===== config.mk =====
export PLATFORM = asap7
export DESIGN_NAME = vga_fb_arbiter
export DESIGN_NICKNAME = d
export VERILOG_FILES = /design/src/rtl/vga_fb_arbiter.sv
export SDC_FILE = /design/constraint.sdc
export NUM_CORES = 1
export LEC_CHECK = 0
export BUFFER_PORTS_ARGS = -buffer_cell BUFx4_ASAP7_75t_R
export CAP_MARGIN = 20
export CELL_PAD_IN_SITES_DETAIL_PLACEMENT = 0
export CELL_PAD_IN_SITES_GLOBAL_PLACEMENT = 2
export CORE_MARGIN = 0.5
export CORE_UTILIZATION = 30
export CORNER = WC
export DETAILED_ROUTE_END_ITERATION = 12
export HOLD_SLACK_MARGIN = 5.0
export PLACE_DENSITY_LB_ADDON = 0.05
export SETUP_SLACK_MARGIN = 2.0
export SLEW_MARGIN = 20
export SYNTH_ARGS = -nofsm -noshare
export SYNTH_HDL_FRONTEND = slang
export SYNTH_SLANG_ARGS = --single-unit

===== constraint.sdc =====
# times in ps, capacitances in fF
create_clock -name clk_vga -period 520 [get_ports clk_vga]
set_clock_uncertainty 5 [all_clocks]
set_input_delay 26 -clock clk_vga [delete_from_list [all_inputs] [get_ports clk_vga]]
set_output_delay 26 -clock clk_vga [all_outputs]
set_load 1 [all_outputs]

===== src/rtl/vga_fb_arbiter.sv =====
`default_nettype none
// ============================================================================
// vga_fb_arbiter: shares one single-port framebuffer RAM between VGA scan-out
// reads and writer requests; scan-out owns phase-0 cycles of each 4x4 pixel.
// Revision: 1.0
// ============================================================================
module vga_fb_arbiter #(
    parameter int FB_W = 256,
    parameter int FB_H = 192
) (
    input  logic        clk_vga,
    input  logic        rst,
    input  logic [9:0]  hc_visible,
    input  logic [9:0]  vc_visible,
    input  logic        hs_in,
    input  logic        vs_in,
    input  logic        wr_req,
    input  logic [15:0] wr_addr,
    input  logic [7:0]  wr_data,
    output logic        wr_ack,
    output logic [15:0] mem_addr,
    output logic        mem_we,
    output logic [7:0]  mem_wdata,
    input  logic [7:0]  mem_rdata,
    output logic [7:0]  pix_data,
    output logic        hs_out,
    output logic        vs_out
);

    localparam logic [16:0] C_FB_SIZE = 17'(FB_W * FB_H);
    localparam logic [10:0] C_FB_W    = 11'(FB_W);
    localparam logic [10:0] C_FB_H    = 11'(FB_H);

    logic [9:0]  w_hm1;
    logic [9:0]  w_col;
    logic [9:0]  w_row;
    logic [15:0] w_rd_addr;
    logic        w_visible;
    logic        w_slot;
    logic        w_write;
    logic        w_in_range;

    logic        wr_ack_q, wr_ack_d;
    logic [15:0] addr_q, addr_d;
    logic        slot_q, slot_d;
    logic [7:0]  pix_q, pix_d;
    logic        vis1_q, vis1_d, vis2_q, vis2_d;
    logic        hs1_q, hs1_d, hs2_q, hs2_d;
    logic        vs1_q, vs1_d, vs2_q, vs2_d;

    always_comb begin
        w_hm1      = hc_visible - 10'd1;
        w_col      = w_hm1 >> 2;
        w_row      = (vc_visible - 10'd1) >> 2;
        w_visible  = (hc_visible != 10'd0) && (vc_visible != 10'd0);
        w_slot     = w_visible && (w_hm1[1:0] == 2'd0) &&
                     ({1'b0, w_row} < C_FB_H) && ({1'b0, w_col} < C_FB_W);
        w_rd_addr  = ({6'd0, w_row} * 16'(FB_W)) + {6'd0, w_col};
        w_in_range = ({1'b0, wr_addr} < C_FB_SIZE);
        // The ack cycle never writes, so a held request is serviced only once.
        w_write    = !rst && wr_req && !wr_ack_q && !w_slot;
    end

    always_comb begin
        mem_addr  = addr_q;
        mem_we    = 1'b0;
        mem_wdata = wr_data;
        wr_ack_d  = 1'b0;
        if (w_slot) begin
            mem_addr = w_rd_addr;
        end else if (w_write) begin
            mem_addr = wr_addr;
            mem_we   = w_in_range;
            wr_ack_d = 1'b1;
        end
        addr_d = mem_addr;
        slot_d = w_slot;
        pix_d  = slot_q ? mem_rdata : pix_q;
        vis1_d = w_visible;
        vis2_d = vis1_q;
        hs1_d  = hs_in;
        hs2_d  = hs1_q;
        vs1_d  = vs_in;
        vs2_d  = vs1_q;
    end

    always_ff @(posedge clk_vga) begin
        if (rst) begin
            wr_ack_q <= 1'b0;
            addr_q   <= 16'd0;
            slot_q   <= 1'b0;
            pix_q    <= 8'd0;
            vis1_q   <= 1'b0;
            vis2_q   <= 1'b0;
            hs1_q    <= 1'b1;
            hs2_q    <= 1'b1;
            vs1_q    <= 1'b1;
            vs2_q    <= 1'b1;
        end else begin
            wr_ack_q <= wr_ack_d;
            addr_q   <= addr_d;
            slot_q   <= slot_d;
            pix_q    <= pix_d;
            vis1_q   <= vis1_d;
            vis2_q   <= vis2_d;
            hs1_q    <= hs1_d;
            hs2_q    <= hs2_d;
            vs1_q    <= vs1_d;
            vs2_q    <= vs2_d;
        end
    end

    assign wr_ack   = wr_ack_q;
    assign pix_data = vis2_q ? pix_q : 8'd0;
    assign hs_out   = hs2_q;
    assign vs_out   = vs2_q;

endmodule
`default_nettype wire


# Word-level counts from Yosys, hierarchy flattened
# Cells that the tools add are included.
[word_totals]
regBits = 32
[op_classes]
n_addsub = 3
n_lt_le_gt_ge = 3
mux = 6
reduce_logical = 14
[ops]
columns = ["op", "n"]
rows = [
  ["two-way mux 16 bit", 2],
  ["nonzero test 10 bit", 2],
  ["subtractor 10 x 1 -> 10 bit, second input constant", 2],
  ["adder 16 x 8 -> 16 bit", 1],
  ["< comparator 16 bit, second input constant", 1],
  ["< comparator 8 x 9 -> 1 bit, second input constant", 1],
  ["< comparator 8 bit, second input constant", 1],
  ["two-way mux 8 bit", 1],
  ["logical AND 1 bit", 7],
  ["logical NOT 1 bit", 3],
  ["two-way mux 1 bit", 3],
  ["logical NOT 2 bit", 1],
  ["OR reduction 2 bit", 1],
]

# Depth between registers and ports, before layout
# Gate-level depths: netlist of run 1.
[depth]
depth_word = 9
ltp_mapped = 8

# Worst setup path after synthesis of run 1
# OpenSTA, ideal clock, no wires.
[synth_timing]
path_kind = "in2reg"
startpoint = "in vc_visible[1]"
endpoint = "reg addr_q[6]"
setup_time_ps = 7.9
t_arrival_ps = 378.7
path_slack_ps = 128.4
cell_stages = 6
path_buffers = 2
path_cell_list = "OR4x1 > OA211x2 > BUFx6f > OR5x1 > OA211x2 > BUFx6f"
[synth_between]
elab_chain_len = 9
word_cells_on_any_way = 11
[synth_rtl]
columns = ["element", "line_no", "source"]
rows = [
  ["start, declared", "14", "input logic [9:0] vc_visible,"],
  ["parallel branches: the longest is 3 deep, another holds subtractor 10 x 1 -> 10 bit", "-", ""],
  ["logical AND 1 bit *", "56", "w_slot = w_visible && (w_hm1[1:0] == 2'd0) &&"],
  ["logical AND 1 bit *", "57", "({1'b0, w_row} < C_FB_H) && ({1'b0, w_col} < C_FB_W);"],
  ["logical NOT 1 bit", "61", "w_write = !rst && wr_req && !wr_ack_q && !w_slot;"],
  ["logical AND 1 bit", "61", ""],
  ["two-way mux 16 bit", "71", "end else if (w_write) begin"],
  ["two-way mux 16 bit *", "69", "if (w_slot) begin"],
  ["end signal, assigned", "101", "addr_q <= addr_d;"],
  ["end, declared", "44", "logic [15:0] addr_q, addr_d;"],
]
# Mark *: on every way between the ends.
# A chain may end at the register's enable or synchronous reset.

# Worst setup path after layout of run 1
[layout_timing]
startpoint = "reg wr_ack_q, in the netlist wr_ack"
endpoint = "out mem_addr[8]"
[layout_between]
elab_chain_len = 5
[layout_rtl]
columns = ["element", "line_no", "source"]
rows = [
  ["start, declared", "43", "logic wr_ack_q, wr_ack_d;"],
  ["start signal, assigned", "100", "wr_ack_q <= wr_ack_d;"],
  ["logical NOT 1 bit", "61", ""],
  ["logical AND 1 bit (2 in a row)", "61", ""],
  ["two-way mux 16 bit", "71", ""],
  ["two-way mux 16 bit", "69", ""],
  ["end, declared", "21", "output logic [15:0] mem_addr,"],
]
# Every way passes these cells.

==> out/qor.txt, run 1 <==
Final Cycle Share: 0.901
Drt first pass iters: 4
Setup TNS: 0 ps
Max cap viols: 0
DR iter-0 viols: 20
Status: finished, final reports clean
Post-cts gate resize count: 0
Hold Path Origin: hs_in
Final wirelength: 635 um
Critical path, cell by cell: INVx1, OR3x1, AO21x1, OA21x2, BUFx4
Worst Path Required: 489 ps
Max_slew headroom: 0.346
Distinct cells, synth: 23
Row Count: 36
Synth Register Bits: 32
Leakage: 476 nW
Non-Filler Instances: 373
Core outline area: 96.6 um2
Placed Cells: 353
First-pass GRT wire length: 1040 um
Via-per-instance ratio: 6.13
Post-synthesis sequential area ratio: 0.310
Synthesized area: 30.1 um2
# clock sinks: 32
H-tree Lvls: 2
Layout area overhead: 25.6%
Nets@finish: 358
Place WS: 54.2 ps
Maximum vdd drop: 931 uV
Post-Syn Nets: 308
Num CTS Buffers: 5
Die width: 11.0 um
Worst Slack Setup Final: 51.7 ps
Final GP Congestion: 0.507
Fraction of layout cells with a size suffix above 1: 0.532
CP arrival: 437 ps
Max Clock Freq: 2140 MHz
Worst r2r path cells: 4
Avg Cell Area, Syn: 0.120 um2
ANT cells: 0
Wire length per cell: 1.70 um
Cells on Worst Hold Path: 3
Pwr/cell area: 3680 mW/mm2
Setup CP Type: reg -> out
CP max stage cell: OR3x1
Final hold viol count: 0
Reg2reg setup slack: 166 ps
Number of remaining DRC errors: 0
Synthesis Warnings: 1
Worst flop-to-flop path endpoint: addr_q[7]
Post-layout minimum cycle time: 468 ps
Startpoint Class: flop
Starting Density: 0.312
Final core utilization: 0.392
Antenna viol nets, final: 0
Cells after Synth: 251
DP HPWL: 477 um
Worst-Margin Slew: 209 ps
Die area: 121 um2
Fin. max-slew vios: 0
Io pins: 93
Via Count: 2287
RSZ-0062 raised after global routing: no
Die Ht: 11.0 um
Element type at the critical path end: output port
CTS max path bufs: 2
Crit-path max FO: 18
GR Util All Layers: 0.0660
CTS tree: built
Largest net degree at the start of global routing: 44
Hold Path Sink: hs1_q
Clk slew on worst S/H paths: 46 ps
Hold WC Path Type: in -> reg
Endpoints failing setup: 0
IO buf count: 76
Root buf cell: BUFx2
Overall power: 0.139 mW
Global route overflow: 0
Vias in the first global route: 2289
Worst r2r src: wr_ack
Largest stage delay, worst path: 111 ps
Clock latency on the worst-skew pair: 75 ps
## layer usage
| metal | vias to the layer above | part of all wire | global-route usage | wire [um] |
|---|---|---|---|---|
| M6 | 0 | 0 | 0.00218 | 0 |
| M2 | 1158 | 0.43 | 0.149 | 272 |
| M3 | 106 | 0.47 | 0.129 | 297 |
| M4 | 50 | 0.057 | 0.0197 | 36 |
| M7 | - | 0 | 0 | 0 |
| M1 | 967 | - | - | - |
| M5 | 6 | 0.044 | 0.0228 | 28 |
## stage by stage
stage	cell area, um2	hold slack, ps
CTS	37.8	10.8
global route	37.8	6.68
finish	37.8	13.2
global placement	36.2	47.0
detailed placement	36.2	47.0
floorplan	30.1	13.8
## sequential cells by signal (all words and copies together) (netlist names)
name / flops
slot_q: 1
vis2_q: 1
addr_q: 16
hs1_q: 1
wr_ack: 1
vis1_q: 1
vs1_q: 1
vs_out: 1
pix_q: 8
hs_out: 1
## cell usage after synthesis
master    count  area share
BUFx4f        1      0.0039
OR2x2         4       0.012
AO21x1       16       0.046
INVx1        24       0.035
AND2x2        1      0.0029
OR4x2         1      0.0039
OA211x2      25       0.097
OA31x2        2       0.015
BUFx6f        5       0.024
OR5x2         3       0.013
OR3x1         4       0.012
NOR2x1       12       0.035
OR5x1         8       0.031
DFFHQNx1     32        0.31
NOR3x1        6       0.032
BUFx2        44        0.11
XNOR2x2       4       0.021
NAND2x1      11       0.032
OR4x1         9       0.031
OA21x2       19       0.064
AOI211x1      2       0.012
OAI21x1       2      0.0077
AND4x1       16       0.054
## report_power, final
group          switching, mW  leakage (nW)  internal (mW)
registers            0.00195          89.9         0.0614
clock network         0.0184          9.90         0.0154
logic                 0.0155           376         0.0261
total                 0.0358           476          0.103
## cell type report
type | count | area (um2)
clock buffer | 7 | 0.642
fill | 541 | 58.8
inverter | 24 | 1.06
multi-input combinational | 145 | 15.7
sequential | 32 | 9.33
tap | 72 | 2.10
timing repair buffer | 93 | 9.01
## how the worst max path moves through the flow
| stage | start | to | slack [ps] | cells after the start |
|---|---|---|---|---|
| global placement | vc_visible[5] | mem_addr[6] | 56 | 7 |
| CTS | wr_ack | mem_addr[7] | 45 | 5 |
| global route | wr_ack | mem_addr[12] | 28 | 5 |
| detailed placement | vc_visible[5] | mem_addr[6] | 54 | 7 |
| finish | wr_ack | mem_addr[8] | 52 | 5 |
| floorplan | vc_visible[1] | addr_q[6] | 128 | 6 |
## cell usage in the layout, fill, tap and decap left out, drive strengths merged, types with 6 or more instances in the layout
| master | netlist | layout |
|---|---|---|
| INV | 24 | 24 |
| DFFHQN | 32 | 32 |
| NAND2 | 11 | 11 |
| BUF | 50 | 100 |
| AND4 | 16 | 16 |
| AO21 | 16 | 16 |
| OR4 | 10 | 10 |
| NOR3 | 6 | 6 |
| OR5 | 11 | 11 |
| OA21 | 19 | 19 |
| NOR2 | 12 | 12 |
| OA211 | 25 | 25 |
## critical path, delay by kind of cell, from the launching register on
family,cells,cell delay (ps)
compound gates,2,100
buf+inv,2,60
flops,1,87
simple gates,1,111
## timing repair
| item | 4_1_cts | 5_1_grt |
|---|---|---|
| endpoints found under the hold margin | 12 | 0 |
| hold buffers | 13 | 0 |
| setup buffers | 0 | 0 |
| setup endpoints to repair | 0 | 0 |
## logic make-up (layout without fill, tap and decap cells)
family	after synthesis	count (layout)	synth area share
compound gates	66	66	0.242
buf+inv	74	124	0.169
flops	32	32	0.310
xor+xnor	4	4	0.0213
simple gates	75	75	0.258
(Power assumes the default switching activity.)
==> inputs of run 2 (changes only) <==
- CORE_ASPECT_RATIO: not set -> 1.1
==> run 2 against run 1 <==
Compared with the run above: cell count increased by 1.6%; maximum frequency decreased by 0.25%; sequential share of layout area decreased by 0.21 points; critical path type is now in -> out.
==> out/qor.txt, run 2 (synthesis results as in run 1) <==
Status: finished, final reports clean
# clock sinks: 32
Io pins: 93
Crit-path max FO: 10
Clk slew on worst S/H paths: 44 ps
Hold WC Path Type: in -> reg
Final hold viol count: 0
Hold Path Sink: vs1_q
Biggest registers after layout: addr_q x16, pix_q x8
Cells on Worst Hold Path: 3
Worst-Margin Slew: 207 ps
Final GP Congestion: 0.511
Place WS: 48.3 ps
Combinational share of power: 0.304
Root buf cell: BUFx2
CTS tree: built
Row Count: 38
CP max stage cell: OR4x2
Layout area overhead: 26.7%
DP Area: 36.5 um2
Die width: 10.6 um
Worst flop-to-flop path endpoint: addr_q[11]
Fraction of layout cells with a size suffix above 1: 0.535
Max reg flops: 16
Die area: 121 um2
Hold Path Origin: vs_in
Pwr/cell area: 3650 mW/mm2
Die Ht: 11.5 um
RSZ-0062 raised after global routing: no
DR iter-0 viols: 44
ANT cells: 0
Worst r2r path cells: 4
M2 Wirelength: 258 um
H-tree Lvls: 2
DP HPWL: 477 um
Worst r2r src: wr_ack
Core outline area: 97.5 um2
Psw: 0.0356 mW
Antenna viol nets, final: 0
Final Cycle Share: 0.903
M4 wire len: 50 um
Via-per-instance ratio: 6.18
Setup TNS: 0 ps
Sequential share of power: 0.456
Most flops, register: addr_q
Area of the multi-input gates: 15.7 um2
Critical path, cell by cell: BUFx4, OR4x2, OA211x2, BUFx2, OR5x1, OA21x2, BUFx4
Storage cell area: 9.33 um2
Most frequent cells in the layout: 76 x BUFx4, 32 x DFFHQNx1, 25 x OA211x2
Largest stage delay, worst path: 88 ps
Most common library cell in the layout ignoring fill and taps: BUFx4
Number of remaining DRC errors: 0
Via Count: 2344
Worst Slack Setup Final: 50.5 ps
GR Util All Layers: 0.0652
Post-layout minimum cycle time: 469 ps
Leakage: 480 nW
Drt first pass iters: 5
Element type at the critical path end: output port
Maximum vdd drop: 1190 uV
Nets@finish: 360
Max Clock Freq: 2130 MHz
Vias in the first global route: 2269
Clock latency on the worst-skew pair: 73 ps
CTS max path bufs: 2
Max cap viols: 0
Wire length per cell: 1.67 um
CP arrival: 438 ps
Reg2reg setup slack: 166 ps
Largest net degree at the start of global routing: 44
Clock power share: 0.240
Final wirelength: 632 um
Worst hold slack: 13.8 ps
Max_slew headroom: 0.354
Fill count: 536
IO buf count: 76
Worst Path Required: 489 ps
Net Sw Frac: 0.256
Startpoint Class: input port
WL M3: 296 um
Fin. max-slew vios: 0
Endpoints failing setup: 0
Crit path top cell by count: BUFx4
Starting Density: 0.309
Final Cell Area: 38.1 um2
First-pass GRT wire length: 1020 um
# Post-CTS Setup Buffers: 0
Num CTS Buffers: 5
Global route overflow: 0
Power Internal: 0.103 mW
Setup CP Type: in -> out
-- run 2: changes by cell type in the layout (fill, tap and decap cells not counted) --
cell	previous run	this run
BUFx2	22	24
BUFx6f	0	1
BUFx3	1	0
-- run 2: power groups by stage --
stage | Sequential [mW] | Clock (mW) | Combinational, mW
2_1_floorplan | 0.0651 | 0 | 0.0288
3_3_place_gp | 0.0658 | 0 | 0.0414
3_5_place_dp | 0.0658 | 0 | 0.0412
4_1_cts | 0.0635 | 0.0347 | 0.0428
5_1_grt | 0.0637 | 0.0365 | 0.0447
6_report | 0.0635 | 0.0334 | 0.0424
-- run 2: worst max-delay path: cells and delay by family --
family,cells,cell delay (ps)
AND/OR/NAND/NOR,2,170
AO/OA/AOI/OAI,2,112
buffers and inverters,3,129
-- run 2: routing by layer --
| layer | track usage | vias to the layer above |
|---|---|---|
| M1 | - | 971 |
| M6 | 0.00109 | 0 |
| M7 | 0 | - |
| M2 | 0.147 | 1205 |
| M4 | 0.0221 | 44 |
| M3 | 0.127 | 118 |
| M5 | 0.0217 | 6 |
-- run 2: metrics by stage --
stage / utilization / total power [mW] / instances
final: 0.391 / 0.139 / 379
after global routing: 0.391 / 0.145 / 379
after CTS: 0.391 / 0.141 / 379
after detailed placement: 0.374 / 0.107 / 358
after global placement: 0.374 / 0.107 / 358
after floorplan: - / 0.0938 / 251
-- run 2: worst max-delay path by stage --
stage,start,endpoint,depth (start not counted)
floorplan,vc_visible[1],addr_q[6],6
global placement,vc_visible[5],mem_addr[12],7
detailed placement,vc_visible[5],mem_addr[12],7
CTS,wr_ack,mem_addr[11],5
global route,wr_ack,mem_addr[11],5
finish,vc_visible[5],mem_addr[12],7
-- run 2: what timing repair did --
action	in CTS	in global routing
hold buffers	14	0
resized for setup	0	0
endpoints found under the hold margin	12	0
setup endpoints to repair	0	0
-- run 2: layout make-up --
class | instances | area share
inverters | 24 | 0.0279
multi-input cells | 145 | 0.411
repair buffers | 95 | 0.242
clock buffers | 7 | 0.0168
flip-flops and latches | 32 | 0.245
well taps | 76 | 0.0581
==> inputs of run 3 (changes only) <==
- CELL_PAD_IN_SITES_GLOBAL_PLACEMENT: 2 -> 1
- CORE_UTILIZATION: 30 -> 37
==> run 3 against run 2 <==
Compared with the run above: design area decreased by 1.1%; combinational power decreased by 1%; maximum frequency increased by 1.1%; register-to-register slack improved by 8 ps; largest power group unchanged.
==> out/qor.txt, run 3 (synthesis results as in run 1) <==
Starting Density: 0.384
Crit path top cell by count: BUFx4
Hold Path Sink: hs1_q
Most flops, register: addr_q
Pwr/cell area: 3680 mW/mm2
# Post-CTS Setup Buffers: 0
Num CTS Buffers: 5
Crit-path max FO: 31
CTS hold repair buffers: 14
Worst r2r path cells: 4
Clk slew on worst S/H paths: 43 ps
Cells on Worst Hold Path: 3
Largest stage delay, worst path: 90 ps
Io pins: 93
Vias in the first global route: 2184
CP Launch Point: vc_visible[1]
Startpoint Class: input port
Layout area overhead: 25.2%
Final Cycle Share: 0.893
ANT cells: 0
Antenna viol nets, final: 0
CTS tree: built
Most frequent cells in the layout: 76 x BUFx4, 32 x DFFHQNx1, 25 x OA211x2
Drt first pass iters: 3
Nets@finish: 358
Crit path max-delay family: buffers and inverters
Hold WC Path Type: in -> reg
Worst Path Required: 489 ps
Die Ht: 10.5 um
Die area: 100 um2
RSZ-0062 raised after global routing: no
Endpoints failing setup: 0
Setup TNS: 0 ps
Largest net degree at the start of global routing: 44
Post-cts gate resize count: 0
Max_slew headroom: 0.386
Max cap viols: 0
Worst flop-to-flop path endpoint: addr_q[11]
Hold Path Origin: hs_in
Fraction of layout cells with a size suffix above 1: 0.532
H-tree Lvls: 2
Root buf cell: BUFx2
DR iter-0 viols: 41
Worst-Margin Slew: 197 ps
Maximum vdd drop: 915 uV
IO buf count: 76
First-pass GRT wire length: 898 um
GR Util All Layers: 0.0701
CP max stage cell: OR4x1
Core outline area: 78.3 um2
# clock sinks: 32
Final GP Congestion: 0.508
Biggest registers after layout: addr_q x16, pix_q x8
DP HPWL: 439 um
Element type at the critical path end: output port
Critical path, cell by cell: BUFx4, OR4x1, OA211x2, NOR3x1, BUFx3, OA21x2, BUFx4
Final core utilization: 0.481
Max reg flops: 16
Most common library cell in the layout ignoring fill and taps: BUFx4
CP arrival: 433 ps
Clock latency on the worst-skew pair: 74 ps
Number of remaining DRC errors: 0
Via-per-instance ratio: 6.20
Reg2reg setup slack: 174 ps
Worst r2r src: wr_ack
Final wirelength: 574 um
CTS max path bufs: 2
Final hold viol count: 0
Die width: 9.60 um
Status: finished, final reports clean
Fin. max-slew vios: 0
Max Clock Freq: 2150 MHz
Post-layout minimum cycle time: 464 ps
Wire length per cell: 1.56 um
Leakage: 475 nW
Setup CP Type: in -> out
Row Count: 34
CP Buf/Inv Count: 3
Via Count: 2287
Global route overflow: 0
## run 3: through the flow
step	total power, mW	setup slack (ps)	cells	area (um2)	hold slack [ps]
after floorplan	0.0938	128	251	30.1	13.8
after global placement	0.107	54.7	348	36.0	47.0
after detailed placement	0.106	54.9	348	36.0	47.0
after CTS	0.140	53.7	369	37.7	11.4
after global routing	0.143	38.3	369	37.7	6.90
final	0.139	55.6	369	37.7	14.0
## run 3: layout make-up
type                       instances  area [um2]
multi-input combinational        145        15.7
fill                             453        40.6
sequential                        32        9.33
inverter                          24        1.06
tap                               68        1.98
clock buffer                       7       0.642
timing repair buffer              93        9.01
## run 3: layer usage
layer / track usage / vias to the layer above / wire, um
M1: - / 967 / -
M2: 0.154 / 1151 / 229
M3: 0.135 / 114 / 269
M4: 0.0192 / 49 / 41
M5: 0.0336 / 6 / 33
M6: 0.00208 / 0 / 0
M7: 0 / - / 0
## run 3: worst max path at each step
stage                        to  cells past startpoint  slack [ps]
floorplan             addr_q[6]                      6         128
CTS                 mem_addr[6]                      7          54
finish              mem_addr[2]                      7          56
global route        mem_addr[6]                      7          38
detailed placement  mem_addr[6]                      7          55
global placement    mem_addr[2]                      7          55
## run 3: report_power, final
| part | internal [mW] | switching [mW] |
|---|---|---|
| registers | 0.0614 | 0.00195 |
| clock network | 0.0154 | 0.0179 |
| logic | 0.0261 | 0.0154 |
## run 3: tightest hold or removal path: stages
cell and delay, ps:
BUFx2 23, BUFx4 36, OR2x2 34
